File: src/rtl/char_disp_queue.sv
// char_disp_queue: FIFO plus hold/gap pacer that feeds characters to the 7-segment display.
// Define CHARQ_DROP_OLDEST_EN to overwrite the oldest entry on a full write instead of dropping the new one.
module char_disp_queue #(
  parameter int CW = 7,
  parameter int DEPTH = 16,
  parameter int HOLD_CYCLES = 1024,
  parameter int GAP_CYCLES = 64
) (
  input  logic                     phi,
  input  logic                     rst_n,
  input  logic                     in_valid,
  input  logic [CW-1:0]            in_char,
  output logic                     out_valid,
  output logic [CW-1:0]            out_char,
  output logic [$clog2(DEPTH):0]   occupancy,
  output logic                     overflow
);
  localparam int AW = $clog2(DEPTH);
  localparam int CMAX = HOLD_CYCLES > GAP_CYCLES ? HOLD_CYCLES : GAP_CYCLES;
  localparam int CNTW = $clog2(CMAX + 1);
  typedef enum logic [1:0] {IDLE, SHOW, GAP} state_t;
  state_t state, state_nx;
  logic [CNTW-1:0] cnt, cnt_nx;
  logic [CW-1:0] mem [DEPTH];
  logic [AW-1:0] rd_ptr, wr_ptr;
  logic pop, full, lost, do_wr, do_rd;
  assign full = occupancy == (AW+1)'(DEPTH);
  assign pop = state == IDLE && occupancy != '0;
  assign lost = in_valid && full && !pop;
`ifdef CHARQ_DROP_OLDEST_EN
  assign do_wr = in_valid;
  assign do_rd = pop || lost;
`else
  assign do_wr = in_valid && !lost;
  assign do_rd = pop;
`endif
  assign out_valid = state == SHOW;
  always_comb begin
    state_nx = state;
    cnt_nx = cnt;
    case (state)
      IDLE: if (pop) begin
        state_nx = SHOW;
        cnt_nx = CNTW'(HOLD_CYCLES - 1);
      end
      SHOW: if (cnt == '0) begin
        state_nx = GAP;
        cnt_nx = CNTW'(GAP_CYCLES - 1);
      end else cnt_nx = cnt - CNTW'(1);
      GAP: if (cnt == '0) state_nx = IDLE;
      else cnt_nx = cnt - CNTW'(1);
      default: state_nx = IDLE;
    endcase
  end
  always_ff @(posedge phi or negedge rst_n)
    if (!rst_n) begin
      state <= IDLE;
      cnt <= '0;
      rd_ptr <= '0;
      wr_ptr <= '0;
      occupancy <= '0;
      overflow <= 1'b0;
      out_char <= '0;
    end else begin
      state <= state_nx;
      cnt <= cnt_nx;
      if (do_wr) wr_ptr <= wr_ptr + AW'(1);
      if (do_rd) rd_ptr <= rd_ptr + AW'(1);
      if (do_wr != do_rd) occupancy <= do_wr ? occupancy + (AW+1)'(1) : occupancy - (AW+1)'(1);
      if (lost) overflow <= 1'b1;
      if (pop) out_char <= mem[rd_ptr];
    end
  // storage has no reset; the pointers and occupancy alone define what is valid
  always_ff @(posedge phi)
    if (do_wr) mem[wr_ptr] <= in_char;
endmodule

File: config.mk
export PLATFORM = ihp-sg13g2
export DESIGN_NAME = char_disp_queue
export DESIGN_NICKNAME = d
export VERILOG_FILES = /design/src/rtl/char_disp_queue.sv
export SDC_FILE = /design/constraint.sdc
export NUM_CORES = 1
export LEC_CHECK = 0
export ABC_CLOCK_PERIOD_IN_PS = 1300
export BUFFER_PORTS_ARGS = -buffer_cell sg13g2_buf_4
export CORE_AREA = 35 35 280 161
export DETAILED_ROUTE_END_ITERATION = 6
export DIE_AREA = 0 0 315 196
export SKIP_LAST_GASP = 1
export SLEW_MARGIN = 30
export SYNTH_ARGS = -nofsm -noshare
export SYNTH_HDL_FRONTEND = slang
export SYNTH_SLANG_ARGS = --single-unit
export TNS_END_PERCENT = 20
File: constraint.sdc
create_clock -name phi -period 1.3 [get_ports phi]
set_clock_uncertainty 0.1 [all_clocks]
set_input_delay 0.13 -clock phi [delete_from_list [all_inputs] [get_ports phi]]
set_output_delay 0.13 -clock phi [all_outputs]
set_load 0.01 [all_outputs]
* Word level (Yosys, flattened, before mapping)
Memory sizes are Yosys's and may differ from the RTL's. A register that Yosys moved wholly into a read port is not among the register bits.
Index checks and enable logic that the tools add are counted.
** Storage, ports and cells
- Register bits :: 27
- Bits in writable memories :: 112
- Input bits :: 10
- Output and inout port bits :: 14
- Memories :: 1
** Memories
- mem :: words 16, width 7, rd ports 1, clocked after memory_dff 1, write ports 1, RTL line 24 : logic [CW-1:0] mem [DEPTH];
** Cells by class
- $add $sub $neg :: 5
- Equal/unequal tests :: 8
- Mux-type cells :: 11
- Reduce and logical (&&, ||, !) cells :: 13
** Operator list (number)
- 2-to-1 mux 11 bit :: 3
- one-hot mux 11 bit (3 select lines) :: 1
- logical NOT 11 bit :: 1
- subtractor 11 x 1 -> 11 bit, second input constant :: 1
- adder 4 x 1 -> 4 bit, second input constant :: 2
- 2-to-1 mux 2 bit :: 3
- != test 2 bit, second input constant :: 3
- one-hot mux 2 bit (3 select lines) :: 1
- AND reduction 3 bit :: 2
- adder 5 x 1 -> 5 bit, second input constant :: 1
- == test 5 bit, second input constant :: 1
- 2-to-1 mux 5 bit :: 1
- nonzero test 5 bit :: 1
- subtractor 5 x 1 -> 5 bit, second input constant :: 1
- logical AND 1 bit :: 4
- logical NOT 1 bit :: 3
- nonzero test 3 bit :: 1
- == test 2 x 1 -> 1 bit, second input constant :: 1
- == test 2 bit, second input constant :: 1
- logical NOT 2 bit :: 1
- 2-to-1 mux 1 bit :: 2
- != test 2 x 1 -> 1 bit, second input constant :: 1
- != test 1 bit :: 1

* Depth between registers and ports, before layout
Gate-level depths: netlist of the first run.
- Depth after elaboration :: 8
- Gate-level depth with buffers :: 7
- Depth with buffers taken out :: 4

* Least setup slack after synthesis of the first run
Ideal clock, no wire load.
- Kind :: register to register
- Start :: reg occupancy[0]
- End :: mem mem[6][6]
- Setup time :: 119 ps
- Arrival time :: 1010 ps
- Required time :: 1081 ps
- Slack :: 70 ps
- Stages on the path, launching flop included :: 8
- Buffers on the path :: 3
- Path through :: dfrbpq_1 > buf_4 > or4_1 > buf_4 > o21ai_1 > nor2_1 > buf_4 > mux2_1
** On the way
- Longest elaborated chain between the ends :: 8
- Elaborated cells between the ends (all ways) :: 10
** RTL lines
- start, declared :: RTL line 15 : output logic [$clog2(DEPTH):0] occupancy,
- start signal, assigned :: RTL line 69 : if (do_wr != do_rd) occupancy <= do_wr ? occupancy + (AW+1)'(1) : occupancy - (AW+1)'(1);
- nonzero test 5 bit :: RTL line 28 : assign pop = state == IDLE && occupancy != '0;
- logical AND 1 bit :: RTL line 28
- logical NOT 1 bit :: RTL line 29 : assign lost = in_valid && full && !pop;
- logical AND 1 bit (*) :: RTL line 29
- logical NOT 1 bit (*) :: RTL line 34 : assign do_wr = in_valid && !lost;
- logical AND 1 bit (*) :: RTL line 34
- 2-to-1 mux 1 bit (*) :: RTL line 75 : if (do_wr) mem[wr_ptr] <= in_char;
- 2-to-1 mux 1 bit (implied by the code) (*) :: RTL line 75
- end, declared :: RTL line 24
Every way passes the cells marked *; elsewhere a longest branch is shown, timed or not.

* Worst setup path in the final report of the first run
- Start :: reg occupancy[0]
- End :: mem mem[6][5]
The elaborated chain is that of the path after synthesis.

==> results of run 1 <==
tightest hold or removal path, delay by kind of cell:
family / cells / cell delay, ns
muxes: 1 / 0.15
buffers and inverters: 2 / 0.22
metal layers:
layer	global-route usage, %	up-vias	wire (um)
Metal5	0	-	0
Metal4	0	0	217
Metal1	-	2379	-
Metal2	10.54	2004	11080
Metal3	8.200	33	10130
Yosys cell counts:
library cell  instances  area (um2)
a221oi_1              3       43.55
nor2b_1               8       72.58
tiehi                 1       7.258
dfrbpq_1            146        7152
o21ai_1              22       199.6
inv_1                 5       27.22
a21oi_2               1       14.52
nor3_1               10       90.72
nor2_1               23       166.9
nor4_1               10       108.9
mux2_1              122        2214
mux4_1               35        1334
buf_4                17       246.8
xnor2_1              11       159.7
or2_1                 3       27.22
buf_2                16       145.2
nand3_1               9       81.65
and4_1                3       43.55
and3_1                1       12.70
a22oi_1               4       43.39
a21oi_1               6       54.43
nor4_2                1       21.77
nand4_1               3       32.66
and2_1                6       54.43
xor2_1                3       43.55
nand2b_1              5       45.36
or3_1                 2       25.40
or4_1                 2       29.03
buf_1                23       166.9
nand2_1              13       94.35
a21o_1                3       38.10
metrics by stage:
step	power, mW	hold slack (ns)	utilization, %	area, um2	worst slack (ns)
2_1_floorplan	11.22	0.1270	-	13600	0.07045
3_3_place_gp	12.02	0.1765	48.39	14330	-0.04216
3_5_place_dp	12.08	0.1803	48.39	14330	-0.04054
4_1_cts	17.43	0.04985	54.22	16060	-0.04330
5_1_grt	18.07	0.07171	54.55	16150	-0.06285
6_report	17.37	0.06673	54.55	16150	-0.007213
report_power, final:
| group | total [mW] | switching [mW] | internal (mW) |
|---|---|---|---|
| combinational | 2.88 | 1.01 | 1.87 |
| sequential | 9.20 | 0.638 | 8.57 |
| clock | 5.28 | 1.61 | 3.68 |
registers in the layout (all words and copies together), names as in the netlist:
name	cells
wr_ptr	4
rd_ptr	4
overflow	1
out_char	7
state	2
occupancy	5
cnt	11
mem	112
kinds of logic after synthesis:
logic type | Yosys count | synth area share [%]
XOR/XNOR | 14 | 1.588
buffers and inverters | 61 | 4.580
AND/OR/NAND/NOR | 99 | 7.089
other | 1 | 0.05671
AO/OA/AOI/OAI | 39 | 3.076
flip-flops | 146 | 55.89
multiplexers | 157 | 27.72
path summary, 6_finish.rpt:
path / start / endpoint / slack, ns / cells past startpoint
setup / recovery: occupancy[0] / mem[6][5] / -0.007 / 6
hold / removal: in_char[0] / mem[12][0] / 0.07 / 3
setup reg to reg: occupancy[0] / mem[6][5] / -0.007 / 6
hold reg to reg: overflow / overflow / 0.19 / 1
max in group asynchronous: rst_n / out_char[2] / 0.55 / 3
min in group asynchronous: rst_n / occupancy[0] / 0.25 / 2
final cells by class:
type | count | area share [%]
Tie cell | 112 | 5.032
Inverter | 5 | 0.1685
Clock buffer | 49 | 9.311
Sequential cell | 146 | 44.28
Timing Repair Buffer | 119 | 9.311
Multi-Input combinational cell | 309 | 31.43
Clock inverter | 14 | 0.4718
timing repair:
action	4_1_cts	5_1_grt
hold endpoints to repair	40	0
gates resized for setup	4	12
setup buffers	2	3
hold buffers	8	0
gates cloned	0	0
endpoints found under the setup margin	32	117
pin swaps	1	7
==> run metrics, run 1 <==
Tapcell Cnt 0; Sink Count ~150; max-fanout violation count 1; Initial DRT Pass Iterations 4; fraction of layout cells with a size suffix above 1 16.18%; most common cell after layout, fill and taps aside dfrbpq_1; CP Data Arrival Time between 1 and 1.5 ns; placed cells 679; DR vias/cell 5.857; largest net degree at the start of global routing 17; synth unique cells 31; Mean Syn Cell Area 24.75 um2; part of the cycle the worst path needs 100.6%; Avg WL per Cell ~28 um; total track usage 4.636%; Leak ~970 nW; Final #Nets 752; final setup fails 5; area grow syn2layout 26.23%; GRT overflow 0; Worst Hold Class in -> reg; CTS HTree Levels 5; initial antenna violation count 0; final wirelength 21.43 mm; Detailed Route Iter0 Violations roughly 210; initial core utilization between 40% and 50%; Slew Limit Fails 0; sequential share of the synthesized area between 50% and 60%; final setup margin -0.007213 ns; Die Y approximately 200 um; clock root buffer buf_8; Worst path slowest cell or4_1; CTS clock-pin slew for the worst setup and hold paths roughly 0.03 ns; Fmax about 760 MHz; diodes inserted 0; Die X around 320 um; dpl hpwl 15.66 mm; GPL Wtd Cong between 0.4 and 0.5; via count between 4000 and 5000; Gate Count Post-Synth 517; CTS Buf Count 49; Critical Path End Type flop; first-pass GRT wire length between 30 and 40 mm; fill cell count 1509; family with the most delay on the worst path simple AND/OR/NAND/NOR gates; failing checks fanout limit, setup timing; Skew-Pair Late Insertion Delay 0.37 ns; Ys Warns 1; Max Cap Violations 0; status finished with violations; minimum clock period 1.307 ns; Worst-Margin Slew 0.3274 ns; # rows 32; nature of the critical path startpoint flop; Worst EP required approximately 1.4 ns; # IOs 24; vias in the first global route 4950; buffer and inverter count on the worst path 2; Slew HR 86.94%; area of the multi-input gates 5077 um2; TritonCTS clock tree done; commonest non-fill, non-tap cells in the layout 146 x dfrbpq_1, 122 x mux2_1, 112 x tiehi, 48 x buf_8, 45 x buf_1; Finished Layout Cells around 750; kind of critical path reg -> reg; sequential cell area 7152 um2; Core ar. between 20000 and 30000 um2; largest buffer count on any clock path 3; RSZ-0062 raised after global routing yes; Antenna Violating Nets Remaining 0; crit-path cells or4_1, o21ai_1, buf_2, nor2_1, buf_4, mux2_1; post-synthesis cell area roughly 13000 um2; port bufs 23; Power Density between 1000 and 1500 nW/um2; Worst path max stage delay 0.28 ns; Die ar. ~62000 um2; setup tns final -0.01807 ns; Peak VDD IR approximately 9 mV; Synth Register Bits around 150; Fin. Hold Viols 0; CP Max Fanout 7; residual DRC count 0
Power figures use the tool's default switching activity.
==> inputs of run 2 (changes only) <==
--- a/config.mk
+++ b/config.mk
@@ -8,6 +8,7 @@
 export ABC_CLOCK_PERIOD_IN_PS = 1300
 export BUFFER_PORTS_ARGS = -buffer_cell sg13g2_buf_4
 export CORE_AREA = 35 35 280 161
+export CTS_BUF_LIST = sg13g2_buf_8
 export DETAILED_ROUTE_END_ITERATION = 6
 export DIE_AREA = 0 0 315 196
 export SKIP_LAST_GASP = 1
==> run 2 against run 1 <==
Against the previous run:
- the run ends with fanout limit unresolved
- routed wire length rose by 0.64%
- register-to-register slack improved by 0.02 ns
- design area fell by 2.2%
- first-iteration DRC count rose by 2.9%
- global-route usage barely moved
- combinational power barely moved
- clock power fell by 19%
- non-clock buffer count did not move
- via count rose by 0.59%
- sequential power barely moved
- highest routed layer unchanged
==> run metrics, run 2 (synthesis gave the netlist of run 1 again) <==
Worst-Margin Slew roughly 0.33 ns; Leak between 900 and 1000 nW; residual DRC count 0; placed cell area between 10000 and 15000 um2; nature of the critical path startpoint flop; Slew HR slightly below 90%; Sink Count around 150; Hold Path Sink occupancy[4]; combinational power share 17.6%; max-fanout violation count 1; via count approximately 4400; Skew-Pair Late Insertion Delay 0.31 ns; initial core utilization between 40% and 50%; design area approximately 16000 um2; initial antenna violation count 0; final wirelength between 20 and 25 mm; dpl hpwl around 16 mm; RSZ-0062 raised after global routing yes; Antenna Violating Nets Remaining 0; Max Cap Violations 0; DR vias/cell approximately 6; clock root buffer buf_8; hold path cells 4; status finished with violations; Metal3 Wirelength 10.27 mm; Worst EP required 1.38 ns; largest net degree at the start of global routing 17; area grow syn2layout 23.39%; dpl ws -0.04054 ns; flip-flop count of the largest register after layout around 110; Min-Delay Startpoint in_valid; Finished Layout Cells ~750; internal power approximately 13 mW; sequential share of power around 56%; Die Y 196 um; Core ar. around 30000 um2; most common cell after layout, fill and taps aside dfrbpq_1; NetSw 3.120 mW; Fmax between 700 and 800 MHz; Peak VDD IR between 8 and 9 mV; Final #Nets around 750; Metal4 WL just over 70 um; Clock power frac a little over a quarter; worst hold margin roughly 0.036 ns; Avg WL per Cell ~29 um; CTS clock-pin slew for the worst setup and hold paths about 0.030 ns; Die X approximately 320 um; Metal2 Wirelength ~11 mm; setup tns final 0 ns; Top reg by flops mem; Power Density 1035 nW/um2; diodes inserted 0; CTS HTree Levels 5; failing checks fanout limit; # IOs 24; Worst Hold Class in -> reg; Detailed Route Iter0 Violations 214; port bufs 23; Die ar. 61740 um2; R2R depth 6; largest buffer count on any clock path 3; TritonCTS clock tree done; placed cells ~680; Critical Path End Type flop; Tapcell Cnt 0; final setup margin 0.01050 ns; Slew Limit Fails 0; Fin. Hold Viols 0; vias in the first global route 4944; minimum clock period 1.290 ns; Worst R2R Start occupancy[0]; CTS Buf Count 49; CP Data Arrival Time about 1.4 ns; kind of critical path reg -> reg; fraction of layout cells with a size suffix above 1 between 10% and 20%; Initial DRT Pass Iterations 5; first-pass GRT wire length between 30 and 40 mm; GRT overflow 0; commonest non-fill, non-tap cells in the layout 146 x dfrbpq_1, 122 x mux2_1, 112 x tiehi, 62 x buf_8, 45 x buf_1; # rows 32; switch share a little under a fifth; total track usage between 4 and 5%; CP Max Fanout 7; part of the cycle the worst path needs around 100%; reg2reg setup slack 0.01 ns; GPL Wtd Cong roughly 0.46; top flop regs mem x112, cnt x11, out_char x7; final setup fails 0; Worst R2R End mem[14][4]
==> run 2: repair_timing <==
item / 4_1_cts / 5_1_grt
endpoints found under the setup margin: 31 / 109
resized for setup: 4 / 10
endpoints found under the hold margin: 19 / 0
hold buffers: 8 / 0
setup buffers: 3 / 2
pin swaps: 1 / 5
==> run 2: worst max-delay path by stage <==
stage,start,end,slack (ns),cells past startpoint
after detailed placement,occupancy[0],mem[4][6],-0.04,6
final,occupancy[0],mem[14][4],0.01,6
after global placement,occupancy[0],mem[4][2],-0.04,6
after CTS,occupancy[2],mem[15][5],-0.04,5
after global routing,occupancy[0],mem[13][1],-0.06,6
after floorplan,occupancy[0],mem[6][6],0.07,7
==> run 2: per-layer routing <==
layer	track usage (%)	share of wire, %
Metal2	10.58	52
Metal4	0	0.33
Metal5	0	0
Metal3	8.271	48
==> run 2: critical path, cell delays in order, from the launching register on <==
cell and delay, ns:
dfrbpq_1 0.17, or4_1 0.28, o21ai_1 0.19, buf_2 0.13, nor2_1 0.04, buf_4 0.12
mux2_1 0.14
==> run 2: through the flow <==
stage	total power [mW]	util, %
final	16.34	53.33
after global routing	17.02	53.33
after CTS	16.40	53.13
after detailed placement	12.08	48.39
after global placement	12.02	48.39
after floorplan	11.22	-
==> run 2: cell type report <==
cell class,count,area [um2]
Clock buffer,49,1156
Clock inverter,14,76.20
Fill cell,1544,13820
Inverter,5,27.22
Multi-Input combinational cell,309,5075
Sequential cell,146,7152
Tie cell,112,812.9
Timing Repair Buffer,119,1491
==> run 2: power by group through the flow <==
stage / combinational [mW] / sequential (mW) / clock [mW]
3_3_place_gp: 2.77 / 9.25 / 0
5_1_grt: 3.14 / 9.36 / 4.52
2_1_floorplan: 2.20 / 9.02 / 0
3_5_place_dp: 2.81 / 9.26 / 0
4_1_cts: 2.88 / 9.22 / 4.30
6_report: 2.88 / 9.21 / 4.26
==> inputs of run 3 (changes only) <==
--- a/config.mk
+++ b/config.mk
@@ -7,10 +7,10 @@
 export LEC_CHECK = 0
 export ABC_CLOCK_PERIOD_IN_PS = 1300
 export BUFFER_PORTS_ARGS = -buffer_cell sg13g2_buf_4
-export CORE_AREA = 35 35 280 161
+export CORE_AREA = 20 20 265 146
 export CTS_BUF_LIST = sg13g2_buf_8
 export DETAILED_ROUTE_END_ITERATION = 6
-export DIE_AREA = 0 0 315 196
+export DIE_AREA = 0 0 285 166
 export SKIP_LAST_GASP = 1
 export SLEW_MARGIN = 30
 export SYNTH_ARGS = -nofsm -noshare
==> run 3 against run 2 <==
Against the previous run:
- the flow still finishes with violations (fanout limit)
- cell count is 1.1% higher
- core utilization is 0.11 points higher
- maximum frequency increased by 0.40%
- hold slack gained 0.032 ns
- critical endpoint is now mem[6][4]
==> run metrics, run 3 (synthesis gave the netlist of run 1 again) <==
DR vias/cell approximately 5.9; RSZ-0062 raised after global routing yes; Worst-Margin Slew just over 0.3 ns; nature of the critical path startpoint flop; total track usage under 10%; CP Data Arrival Time 1.37 ns; # rows 32; top routing layer in use Metal5; Die X between 200 and 300 um; Worst path max stage delay between 0.15 and 0.2 ns; initial antenna violation count 0; residual DRC count 0; final setup fails 0; most common cell after layout, fill and taps aside dfrbpq_1; area grow syn2layout 23.65%; commonest non-fill, non-tap cells in the layout 146 x dfrbpq_1, 122 x mux2_1, 112 x tiehi, 60 x buf_8, 47 x buf_1; dpl hpwl about 16 mm; initial core utilization 43.22%; fraction of layout cells with a size suffix above 1 roughly 17%; CTS clock-pin slew for the worst setup and hold paths 0.03 ns; worst hold margin 0.06830 ns; Tapcell Cnt 0; Worst Setup SP state[0]; setup tns final 0 ns; # IOs 24; Sink Count 146; CTS HTree Levels 5; Slew HR between 80 and 90%; status finished with violations; Die ar. 47310 um2; family with the most delay on the worst path buffers and inverters; largest buffer count on any clock path 3; Slew Limit Fails 0; kind of critical path reg -> reg; max-fanout violation count 1; Max Cap Violations 0; minimum clock period between 1 and 1.5 ns; GRT overflow 0; port bufs 23; Worst R2R Start state[0]; Metal4 WL between 150 and 200 um; Power Density 1034 nW/um2; Detailed Route Iter0 Violations 199; Core ar. 29610 um2; Initial DRT Pass Iterations 4; via count between 4000 and 5000; GPL Wtd Cong 0.4566; diodes inserted 0; Die Y 166 um; CP Max Fanout 7; Worst Hold Class in -> reg; Fin. Hold Viols 0; Metal3 Wirelength around 10 mm; vias in the first global route approximately 5000; CTS Buf Count between 40 and 50; Worst path slowest cell dfrbpq_1; Worst EP required roughly 1.4 ns; Final #Nets 760; flip-flop count of the largest register after layout approximately 110; largest net degree at the start of global routing 17; Metal2 Wirelength about 11 mm; top flop regs mem x112, cnt x11, out_char x7; crit-path cells o21ai_1, buf_4, o21ai_1, buf_2, nor2_1, buf_4, mux2_1; failing checks fanout limit; buffer and inverter count on the worst path 3; TritonCTS clock tree done; Avg WL per Cell around 29 um; first-pass GRT wire length around 34 mm; part of the cycle the worst path needs a little over nine tenths; Antenna Violating Nets Remaining 0; clock root buffer buf_8; Skew-Pair Late Insertion Delay between 0.3 and 0.4 ns; Fmax roughly 780 MHz; Min-Delay Startpoint in_valid; Top reg by flops mem; Peak VDD IR approximately 10 mV; Critical Path End Type flop; final wirelength approximately 22 mm; Leak roughly 990 nW
## run 3: changes by cell type in the layout (fill, tap and decap cells not counted)
cell,before,now
buf_1,45,47
buf_16,2,1
buf_2,19,22
buf_4,32,38
buf_8,62,60
nor2_1,18,20
nor2_2,5,3
nor2b_1,8,7
nor2b_2,0,1
## run 3: worst register-to-register path: stages, from the launching register on
cell and delay, ns:
dfrbpq_1 0.18, o21ai_1 0.11, buf_4 0.14, o21ai_1 0.07, buf_2 0.12, nor2_1 0.12, buf_4 0.16, mux2_1 0.16
## run 3: per-layer routing
layer   GRT usage, %  vias up
Metal5             0        -
Metal3         11.09       44
Metal2         14.06     2056
Metal1             -     2408
Metal4             0        2
## run 3: path summary, 6_finish.rpt
check                      cells after the start  slack (ns)      endpoint
max in group asynchronous                      3        0.49   out_char[6]
min in group asynchronous                      2        0.30      overflow
setup reg to reg                               7        0.02     mem[6][4]
hold reg to reg                                1        0.19      overflow
setup / recovery                               7        0.02     mem[6][4]
hold / removal                                 4        0.07  occupancy[4]
## run 3: power breakdown
group          switching (mW)  internal [mW]
registers               0.664           8.57
clock network            1.47           2.79
logic                    1.02           1.86
total                    3.16           13.2
## run 3: through the flow
step	area [um2]	instances	setup slack [ns]	power [mW]	util, %
finish	15820	762	0.01569	16.37	53.44
global route	15820	762	-0.05961	17.01	53.44
CTS	15730	758	-0.01031	16.41	53.14
detailed placement	14390	689	-0.01545	12.12	48.59
global placement	14390	689	0.001341	12.05	48.59
floorplan	13600	628	0.07045	11.22	-
## run 3: cell type report
type	count	area, um2
clock buffers	49	1156
clock inverters	14	76.20
fillers	1512	13790
inverters	5	27.22
multi-input cells	309	5071
flip-flops and latches	146	7152
tie cells	112	812.9
repair buffers	127	1528
## run 3: timing repair
action	in CTS	in global routing
setup buffers	0	3
endpoints found under the hold margin	12	1
hold buffers	7	1
pin swaps	0	6
endpoints found under the setup margin	6	90
resized for setup	3	9
